### config.mk
export PLATFORM = ihp-sg13g2
export DESIGN_NAME = alu_seq
export DESIGN_NICKNAME = d
export VERILOG_FILES = /design/src/rtl/alu_seq.sv
export SDC_FILE = /design/constraint.sdc
export NUM_CORES = 1
export LEC_CHECK = 0
export BUFFER_PORTS_ARGS = -buffer_cell sg13g2_buf_2
export CAP_MARGIN = 20
export CORE_MARGIN = 30
export CORE_UTILIZATION = 35
export DETAILED_ROUTE_END_ITERATION = 12
export PLACE_DENSITY = 0.57
export SYNTH_ARGS = -nofsm -noshare
export SYNTH_HDL_FRONTEND = slang
export SYNTH_SLANG_ARGS = --single-unit
### constraint.sdc
create_clock -name CLK -period 4.3 [get_ports CLK]
set_clock_uncertainty 0.2 [all_clocks]
set_input_delay 0.43 -clock CLK [delete_from_list [all_inputs] [get_ports CLK]]
set_output_delay 0.43 -clock CLK [all_outputs]
set_load 0.05 [all_outputs]
### src/rtl/alu_seq.sv
// Multi-cycle ALU with a start/done handshake: single-cycle add/sub/and/or,
// bit-serial shifts and a shift-and-add multiplier. Results and flags are registered.
module alu_seq #(
  parameter int WIDTH = 16,
  parameter int SHW   = $clog2(WIDTH)
) (
  input  logic             CLK,
  input  logic             Reset,
  input  logic             start,
  input  logic [2:0]       op,
  input  logic [WIDTH-1:0] A,
  input  logic [WIDTH-1:0] B,
  output logic             busy,
  output logic             done,
  output logic [WIDTH-1:0] ALUResult,
  output logic             eq,
  output logic             ble,
  output logic             overflow
);
  localparam logic [2:0] OP_ADD = 3'd0, OP_SUB = 3'd1, OP_AND = 3'd2, OP_OR = 3'd3,
                         OP_SLL = 3'd4, OP_SRL = 3'd5, OP_SRA = 3'd6, OP_MUL = 3'd7;

  typedef enum logic [1:0] {S_IDLE, S_RUN, S_DONE} state_t;

  state_t               state_q, state_d;
  logic [2:0]           op_q, op_d;
  logic [WIDTH-1:0]     a_q, a_d, b_q, b_d;
  logic [WIDTH-1:0]     sh_q, sh_d, mplier_q, mplier_d;
  logic [2*WIDTH-1:0]   acc_q, acc_d, mcand_q, mcand_d;
  logic [SHW-1:0]       cnt_q, cnt_d;
  logic [WIDTH-1:0]     res_q, res_d;
  logic                 eq_q, eq_d, ble_q, ble_d, ovf_q, ovf_d;

  logic                 fin, fin_ovf;
  logic [WIDTH-1:0]     fin_res, fin_a, fin_b, sum, sh_first, sh_step;
  logic [2*WIDTH-1:0]   acc_step;
  logic [SHW-1:0]       k;

  function automatic logic [WIDTH-1:0] shift1(input logic [WIDTH-1:0] v, input logic [2:0] o);
    case (o)
      OP_SLL:  shift1 = {v[WIDTH-2:0], 1'b0};
      OP_SRL:  shift1 = {1'b0, v[WIDTH-1:1]};
      OP_SRA:  shift1 = {v[WIDTH-1], v[WIDTH-1:1]};
      default: shift1 = v;
    endcase
  endfunction

  assign k        = B[SHW-1:0];
  assign sum      = (op == OP_SUB) ? (A - B) : (A + B);
  assign sh_first = shift1(A, op);
  assign sh_step  = shift1(sh_q, op_q);
  assign acc_step = acc_q + (mplier_q[0] ? mcand_q : '0);

  always_comb begin
    state_d  = state_q;
    op_d     = op_q;
    a_d      = a_q;
    b_d      = b_q;
    sh_d     = sh_q;
    acc_d    = acc_q;
    mcand_d  = mcand_q;
    mplier_d = mplier_q;
    cnt_d    = cnt_q;
    res_d    = res_q;
    eq_d     = eq_q;
    ble_d    = ble_q;
    ovf_d    = ovf_q;
    fin      = 1'b0;
    fin_res  = '0;
    fin_ovf  = 1'b0;
    fin_a    = a_q;
    fin_b    = b_q;
    case (state_q)
      S_IDLE, S_DONE: begin
        state_d = S_IDLE;
        if (start) begin
          op_d  = op;
          a_d   = A;
          b_d   = B;
          fin_a = A;
          fin_b = B;
          case (op)
            OP_ADD, OP_SUB: begin
              fin     = 1'b1;
              fin_res = sum;
              fin_ovf = ((op == OP_ADD) ? (A[WIDTH-1] == B[WIDTH-1]) : (A[WIDTH-1] != B[WIDTH-1]))
                        && (sum[WIDTH-1] != A[WIDTH-1]);
            end
            OP_AND: begin fin = 1'b1; fin_res = A & B; end
            OP_OR:  begin fin = 1'b1; fin_res = A | B; end
            OP_MUL: begin
              // first multiplier bit is consumed on the accepting edge
              acc_d    = B[0] ? {{WIDTH{1'b0}}, A} : '0;
              mcand_d  = {{(WIDTH-1){1'b0}}, A, 1'b0};
              mplier_d = {1'b0, B[WIDTH-1:1]};
              cnt_d    = SHW'(WIDTH - 1);
              state_d  = S_RUN;
            end
            default: begin
              if (k == '0) begin
                fin = 1'b1; fin_res = A;
              end else if (k == SHW'(1)) begin
                fin = 1'b1; fin_res = sh_first;
              end else begin
                sh_d    = sh_first;
                cnt_d   = k - SHW'(1);
                state_d = S_RUN;
              end
            end
          endcase
        end
      end
      default: begin
        if (op_q == OP_MUL) begin
          if (cnt_q == SHW'(1)) begin
            fin     = 1'b1;
            fin_res = acc_step[WIDTH-1:0];
            fin_ovf = |acc_step[2*WIDTH-1:WIDTH];
          end else begin
            acc_d    = acc_step;
            mcand_d  = {mcand_q[2*WIDTH-2:0], 1'b0};
            mplier_d = {1'b0, mplier_q[WIDTH-1:1]};
            cnt_d    = cnt_q - SHW'(1);
          end
        end else begin
          if (cnt_q == SHW'(1)) begin
            fin     = 1'b1;
            fin_res = sh_step;
          end else begin
            sh_d  = sh_step;
            cnt_d = cnt_q - SHW'(1);
          end
        end
      end
    endcase
    if (fin) begin
      state_d = S_DONE;
      res_d   = fin_res;
      ovf_d   = fin_ovf;
      eq_d    = (fin_a == fin_b);
      ble_d   = ($signed(fin_a) <= $signed(fin_b));
    end
  end

  always_ff @(posedge CLK or posedge Reset) begin
    if (Reset) begin
      state_q  <= S_IDLE;
      op_q     <= '0;
      a_q      <= '0;
      b_q      <= '0;
      sh_q     <= '0;
      acc_q    <= '0;
      mcand_q  <= '0;
      mplier_q <= '0;
      cnt_q    <= '0;
      res_q    <= '0;
      eq_q     <= 1'b0;
      ble_q    <= 1'b0;
      ovf_q    <= 1'b0;
    end else begin
      state_q  <= state_d;
      op_q     <= op_d;
      a_q      <= a_d;
      b_q      <= b_d;
      sh_q     <= sh_d;
      acc_q    <= acc_d;
      mcand_q  <= mcand_d;
      mplier_q <= mplier_d;
      cnt_q    <= cnt_d;
      res_q    <= res_d;
      eq_q     <= eq_d;
      ble_q    <= ble_d;
      ovf_q    <= ovf_d;
    end
  end

  assign busy      = (state_q == S_RUN);
  assign done      = (state_q == S_DONE);
  assign ALUResult = res_q;
  assign eq        = eq_q;
  assign ble       = ble_q;
  assign overflow  = ovf_q;
endmodule

==> results of run 1 <==
sequential cells by signal, summed over array words and instances, names as in the netlist:
register and flops:
state_q 2, b_q 16, a_q 16, acc_q 32, mplier_q 15, ble 1
eq 1, ALUResult 16, mcand_q 31, op_q 3, overflow 1, sh_q 16
cnt_q 4
per-stage QoR:
step / power [mW] / setup WS, ns / instances
floorplan: 5.072 / 0.8393 / 1939
global placement: 5.764 / 0.7915 / 1933
detailed placement: 5.807 / 0.7629 / 1933
CTS: 7.471 / 1.019 / 1988
global route: 7.887 / 0.6836 / 1988
finish: 7.478 / 0.9797 / 1988
power groups by stage:
stage	Sequential, mW	Combinational (mW)	Clock (mW)
after CTS	3.02	2.79	1.67
after global routing	3.06	3.09	1.73
after detailed placement	3.03	2.77	0
after floorplan	2.96	2.11	0
final	3.02	2.81	1.65
after global placement	3.02	2.74	0
cells in the final DEF (no fill, tap or decap), drive strengths merged:
master,n
buf,315
o21ai,204
nand2,188
a21oi,159
nor2,155
dfrbpq,154
a22oi,104
inv,101
xnor2,70
a221oi,67
nor2b,59
nand3,57
and2,52
mux2,46
xor2,37
a21o,37
nand2b,33
nor3,33
nand4,24
and3,19
or2,19
nor4,17
or4,12
nand3b,12
or3,9
and4,5
kinds of logic (layout without fill, tap and decap cells):
kind of cell | after synthesis | count (layout)
compound gates | 571 | 571
mux | 46 | 46
xor+xnor | 107 | 107
simple gates | 694 | 694
flops | 154 | 154
buf+inv | 367 | 416
Yosys cell counts, types with 2 or more instances:
library cell | number | area share, %
and2_1 | 52 | 1.9
and4_1 | 5 | 0.30
nand3_1 | 57 | 2.1
or3_1 | 9 | 0.47
o21ai_1 | 204 | 7.5
nor2_1 | 154 | 4.6
and3_1 | 19 | 0.98
buf_1 | 237 | 7.0
a22oi_1 | 104 | 4.6
a221oi_1 | 67 | 4.0
inv_1 | 95 | 2.1
dfrbpq_1 | 154 | 31
nor2b_1 | 59 | 2.2
mux2_1 | 46 | 3.4
buf_4 | 11 | 0.65
nand2b_1 | 33 | 1.2
buf_8 | 5 | 0.48
nor3_1 | 32 | 1.2
or4_1 | 12 | 0.71
a21o_1 | 36 | 1.9
xor2_1 | 37 | 2.2
nor4_2 | 2 | 0.18
a21oi_1 | 158 | 5.8
nand3b_1 | 12 | 0.62
nand4_1 | 24 | 1.1
xnor2_1 | 70 | 4.1
buf_2 | 19 | 0.70
or2_1 | 18 | 0.67
nor4_1 | 15 | 0.67
nand2_1 | 187 | 5.5
final timing paths:
check / start / to / slack, ns
setup / recovery: mcand_q[2]$_DFFE_PP0P_ / overflow$_DFFE_PP0P_ / 0.98
hold / removal: mplier_q[6]$_DFFE_PP0P_ / mplier_q[6]$_DFFE_PP0P_ / 0.08
setup reg to reg: mcand_q[2]$_DFFE_PP0P_ / overflow$_DFFE_PP0P_ / 0.98
hold reg to reg: mplier_q[6]$_DFFE_PP0P_ / mplier_q[6]$_DFFE_PP0P_ / 0.08
max in group asynchronous: Reset / acc_q[6]$_DFFE_PP0P_ / 2.61
min in group asynchronous: Reset / acc_q[12]$_DFFE_PP0P_ / 0.26
layer usage:
layer / global-route usage, % / vias to the layer above / wire length [um]
Metal1: - / 6849 / -
Metal3: 11.62 / 542 / 26880
Metal5: 0 / - / 57
Metal4: 0.4012 / 14 / 3472
Metal2: 18.77 / 6603 / 31900
final cells by class:
type,count,area [um2]
fillers,4506,42930
multi-input cells,1418,14290
flip-flops and latches,154,7544
repair buffers,266,2038
clock buffers,49,1504
inverters,95,517.1
clock inverters,6,32.66
worst max-delay path: cells and delay by family (launching register included):
| kind | cells | cell delay [ns] |
|---|---|---|
| AND/OR/NAND/NOR | 5 | 0.69 |
| AO/OA/AOI/OAI | 9 | 1.84 |
| flip-flops | 1 | 0.21 |
| buffers and inverters | 1 | 0.24 |
==> flow_summary.yaml, run 1 <==
grt:
  first_global_vias: 13455
  grt_pass1_wl_um: 94520
  grt_use_total_pct: 7.510
  antenna_found_initial: 0
  grt_overflow: 0
  grt_max_degree: 17
yosys:
  syn_inst: 1939
  synthFlopType: "dfrbpq_1"
  syn_nets: 1977
  yosys_warnings: 1
  synth-seq-area-share_pct: 30.78
  synth_xor_xnor_area_share_pct: 6.336
  synthSimpleGateAreaFrac_pct: 24.57
  synth_compound_area_share_pct: 23.95
  syn_area_um2: 24520
  syn_avg_cell_area_um2: 12.64
  synth.mux.area_fraction_pct: 3.405
  ys_seq_elements: 154
  ys_types: 36
  synth_comb_area_leader: "simple AND/OR/NAND/NOR gates"
timing:
  rsz0062_at_grt: "false"
  fin_crit_sh_pct: 77.22
  maxSlewHeadroom_pct: 76.96
  setup_tns_ns: 0
  finalHoldViolCount: 0
  drv_fanout: 1
  setup_viol: 0
  fin_crit_ns: 3.320
  fmax_ghz: 0.3012
  worst_pin_slew_ns: 0.5776
  whs_ns: 0.07835
  slew_viol_final: 0
drt:
  first_pass_iters: 5
  drc: 0
  vias: 14008
  wirelength_um: 62310
  wl_per_cell_um: 31.34
  first_iter_violations: 1008
  viasPerCell: 7.046
  ant_nets: 0
die:
  num_rows: 69
  fp.dieW_um: 324.7
  design.die.area_um2: 105400
  ios: 59
  die_height_um: 324.7
  start_util_pct: 35.61
  core-area_um2: 68860
  n_tap_cell: 0
flow_run:
  maxCapViolCount: 0
clock_network:
  cts_setup_buffers: 0
  cts_buffers: 49
  cts.sinks: 154
  cts_buffer_depth: 3
  cts_tree: "done"
  cts_hold_repair.buffers: 0
  clkLatencyLatePin_ns: 0.38
  cts_root_buf: "buf_8"
  htree_levels: 5
  clk_pin_slew_ns: 0.03
  ctsResizeCount: 0
critical_path:
  rr_worst_depth: 15
  crit_top_cell: "a221oi_1"
  critPathMaxFanout: 8
  cp.required_ns: 4.35
  cp_slowest_cell: "a221oi_1"
  max_stage_delay_ns: 0.47
  critPathCaptureType: "register"
  critPathKind: "register to register"
  critPathLaunchType: "register"
  crit_chain: "or2_1 > a221oi_1 > o21ai_1 > a221oi_1 > buf_1 > o21ai_1 > and2_1 > a221oi_1 > a21oi_1 > a221oi_1 > nand3b_1 > nand4_1 > nor4_1 > a21o_1 > o21ai_1"
  worst_ep_arrival_time_ns: 3.37
finish:
  drive_above_1_share_pct: 5.835
  final_area_um2: 25920
  postLayoutCoreUtil_pct: 37.65
  diodes: 0
  final_nets: 2022
  syn_to_final_growth_pct: 5.728
place:
  postPlaceCellArea_um2: 24390
  port_buffers: 58
  gp_congestion: 0.5209
  dp_hpwl_um: 49680
power_and_ir_drop:
  intPower_mw: 4.851
  p_clk_share_pct: 22.1
  pwr-share-seq_pct: 40.4
  switching_power_mw: 2.624
  powerDensity_nw_per_um2: 288.5
  irDropWorstVdd_mv: 6.857
  p_comb_share_pct: 37.6
  p_sw_share_pct: 35.09
  leakage_nw: 2796
outcome:
  violations: "fanout limit"
  outcome: "finished, violations left"
worst_hold_path:
  hp-class: "register to register"
  worstHoldPathCells: 2
No activity file was read; power rests on OpenSTA's default activity.
==> run 2, diff against run 1 <==
Clock period 4.3 ns to 3.1 ns, I/O delays scaled along.
==> run 2 against run 1 <==
Compared with the run above: the run still ends with fanout limit unresolved; register-to-register slack lost 0.82 ns; first-iteration DRC count grew 18%; final cell count grew 3.3%; core utilization grew 1.2 points; critical path depth grew 2; worst hold slack lost 0.038 ns; count of clock-buffer cells in the layout is the same; die area is the same; critical path type is now input pin to register; critical endpoint unchanged; largest cell class unchanged.
==> flow_summary.yaml, run 2 (synthesis gave the netlist of run 1 again) <==
drt:
  wirelength_um: 62970
  first_pass_iters: 6
  first_iter_violations: 1188
  viasPerCell: 7.006
  drc: 0
  wl_per_cell_um: 30.67
  vias: 14383
  ant_nets: 0
flow_run:
  maxCapViolCount: 0
finish:
  final_nets: 2087
  final_area_um2: 26730
  top_register: "acc_q"
  drive_above_1_share_pct: 7.501
  fill_cells: 4443
  reg.largest.list: "acc_q: 32 flops, mcand_q: 31 flops"
  final_cell_mix: "buf_1, o21ai_1, nand2_1"
  layout_commonest_cell: "buf_1"
  fin_cells: 2053
  largest_reg_flops: 32
  postLayoutCoreUtil_pct: 38.81
  diodes: 0
  syn_to_final_growth_pct: 9.006
clock_network:
  cts_buffer_depth: 3
  cts.sinks: 154
  clkLatencyLatePin_ns: 0.38
  htree_levels: 5
  cts_buffers: 49
  clk_pin_slew_ns: 0.03
  cts_tree: "done"
  cts_root_buf: "buf_8"
timing:
  slew_viol_final: 0
  finalHoldViolCount: 0
  setup_viol: 0
  drv_fanout: 1
  setup_ws_ns: 0.1049
  fin_crit_sh_pct: 96.62
  worst_pin_slew_ns: 0.4970
  setup_tns_ns: 0
  fmax_ghz: 0.3339
  fin_crit_ns: 2.995
  maxSlewHeadroom_pct: 80.18
place:
  port_buffers: 58
  gp_congestion: 0.5145
  pre_cts_slack_ns: 0.02540
  dp_hpwl_um: 49940
  dp_cells: 1965
  postPlaceCellArea_um2: 24680
critical_path:
  critPathKind: "input pin to register"
  critPathLaunchType: "input pin"
  crit_path_start: "op[1]"
  worstReg2RegStart: "mcand_q[2]$_DFFE_PP0P_"
  critPathCaptureType: "register"
  crit_chain: "dlygate4sd3_1 > buf_2 > nor2_2 > buf_1 > a221oi_1 > or3_1 > a221oi_1 > nand3b_1 > a221oi_1 > a221oi_1 > or4_1 > nand4_1 > a22oi_1 > a22oi_1 > a21o_2 > xnor2_1 > o21ai_1"
  cp_slowest_cell: "dlygate4sd3_1"
  critPathMaxFanout: 7
  max_stage_delay_ns: 0.38
  cp.required_ns: 3.14
  crit_top_cell: "a221oi_1"
  worst_ep_arrival_time_ns: 3.04
grt:
  busiest_layer: "Metal2"
  grtUsagemetal3_pct: 11.62
  gr-usage-metal4_pct: 0.1589
  grt_overflow: 0
  grt_use_total_pct: 7.591
  grt_use_metal2_pct: 19.37
  grt_pass1_wl_um: 95500
  grt_max_degree: 17
  first_global_vias: 13529
  antenna_found_initial: 0
power_and_ir_drop:
  irDropWorstVdd_mv: 8.076
  leakage_nw: 2759
  powerDensity_nw_per_um2: 392.1
die:
  n_tap_cell: 0
  num_rows: 69
  core-area_um2: 68860
  ios: 59
  start_util_pct: 35.61
  design.die.area_um2: 105400
  die_height_um: 324.7
  fp.dieW_um: 324.7
worst_hold_path:
  hp-class: "input pin to register"
  hold_start: "op[2]"
outcome:
  violations: "fanout limit"
  outcome: "finished, violations left"
-- run 2: per-stage QoR --
stage | hold slack, ns | power, mW
after global routing | 0.004791 | 11.04
after CTS | 0.0007659 | 10.42
after detailed placement | 0.07495 | 8.081
after global placement | 0.07418 | 8.021
final | 0.04072 | 10.48
after floorplan | 0.06136 | 7.020
-- run 2: path summary, 6_finish.rpt --
check	slack, ns	cells past startpoint	endpoint
worst max-delay path	0.10	17	overflow$_DFFE_PP0P_
worst min-delay path	0.04	3	op_q[2]$_DFFE_PP0P_
worst max register to register	0.16	19	overflow$_DFFE_PP0P_
worst min register to register	0.08	2	mplier_q[5]$_DFFE_PP0P_
max in group asynchronous	1.85	5	mplier_q[12]$_DFFE_PP0P_
min in group asynchronous	0.08	2	acc_q[11]$_DFFE_PP0P_
-- run 2: where the power goes --
group | internal [mW] | switching (mW)
clock network | 1.54 | 0.752
registers | 3.77 | 0.432
logic | 1.51 | 2.48
-- run 2: layer usage --
layer | wire (um) | vias up | share of wire, %
Metal1 | - | 6987 | -
Metal3 | 26910 | 619 | 43
Metal4 | 3536 | 31 | 5.6
Metal5 | 123 | - | 0.20
Metal2 | 32400 | 6746 | 51
-- run 2: cell type report --
class	instances	area, um2	share of cell area [%]
clock buffers	49	1504	5.628
clock inverters	6	32.66	0.1222
inverters	95	520.7	1.948
multi-input cells	1418	14350	53.69
flip-flops and latches	154	7546	28.23
repair buffers	331	2772	10.37
-- run 2: worst max-delay path: cells and delay by family --
kind | cells | cell delay, ns
AOI/OAI and AO/OA | 8 | 1.23
and+or+nand+nor | 5 | 0.71
buffers and inverters | 3 | 0.61
xor gates and xnor gates | 1 | 0.17
-- run 2: timing repair --
| action | 4_1_cts | 5_1_grt |
|---|---|---|
| hold buffers | 19 | 0 |
| setup endpoints to repair | 1 | 7 |
| setup buffers | 0 | 14 |
| cloned | 0 | 0 |
| pin swaps | 0 | 18 |
| resized for setup | 1 | 18 |
| endpoints found under the hold margin | 23 | 0 |
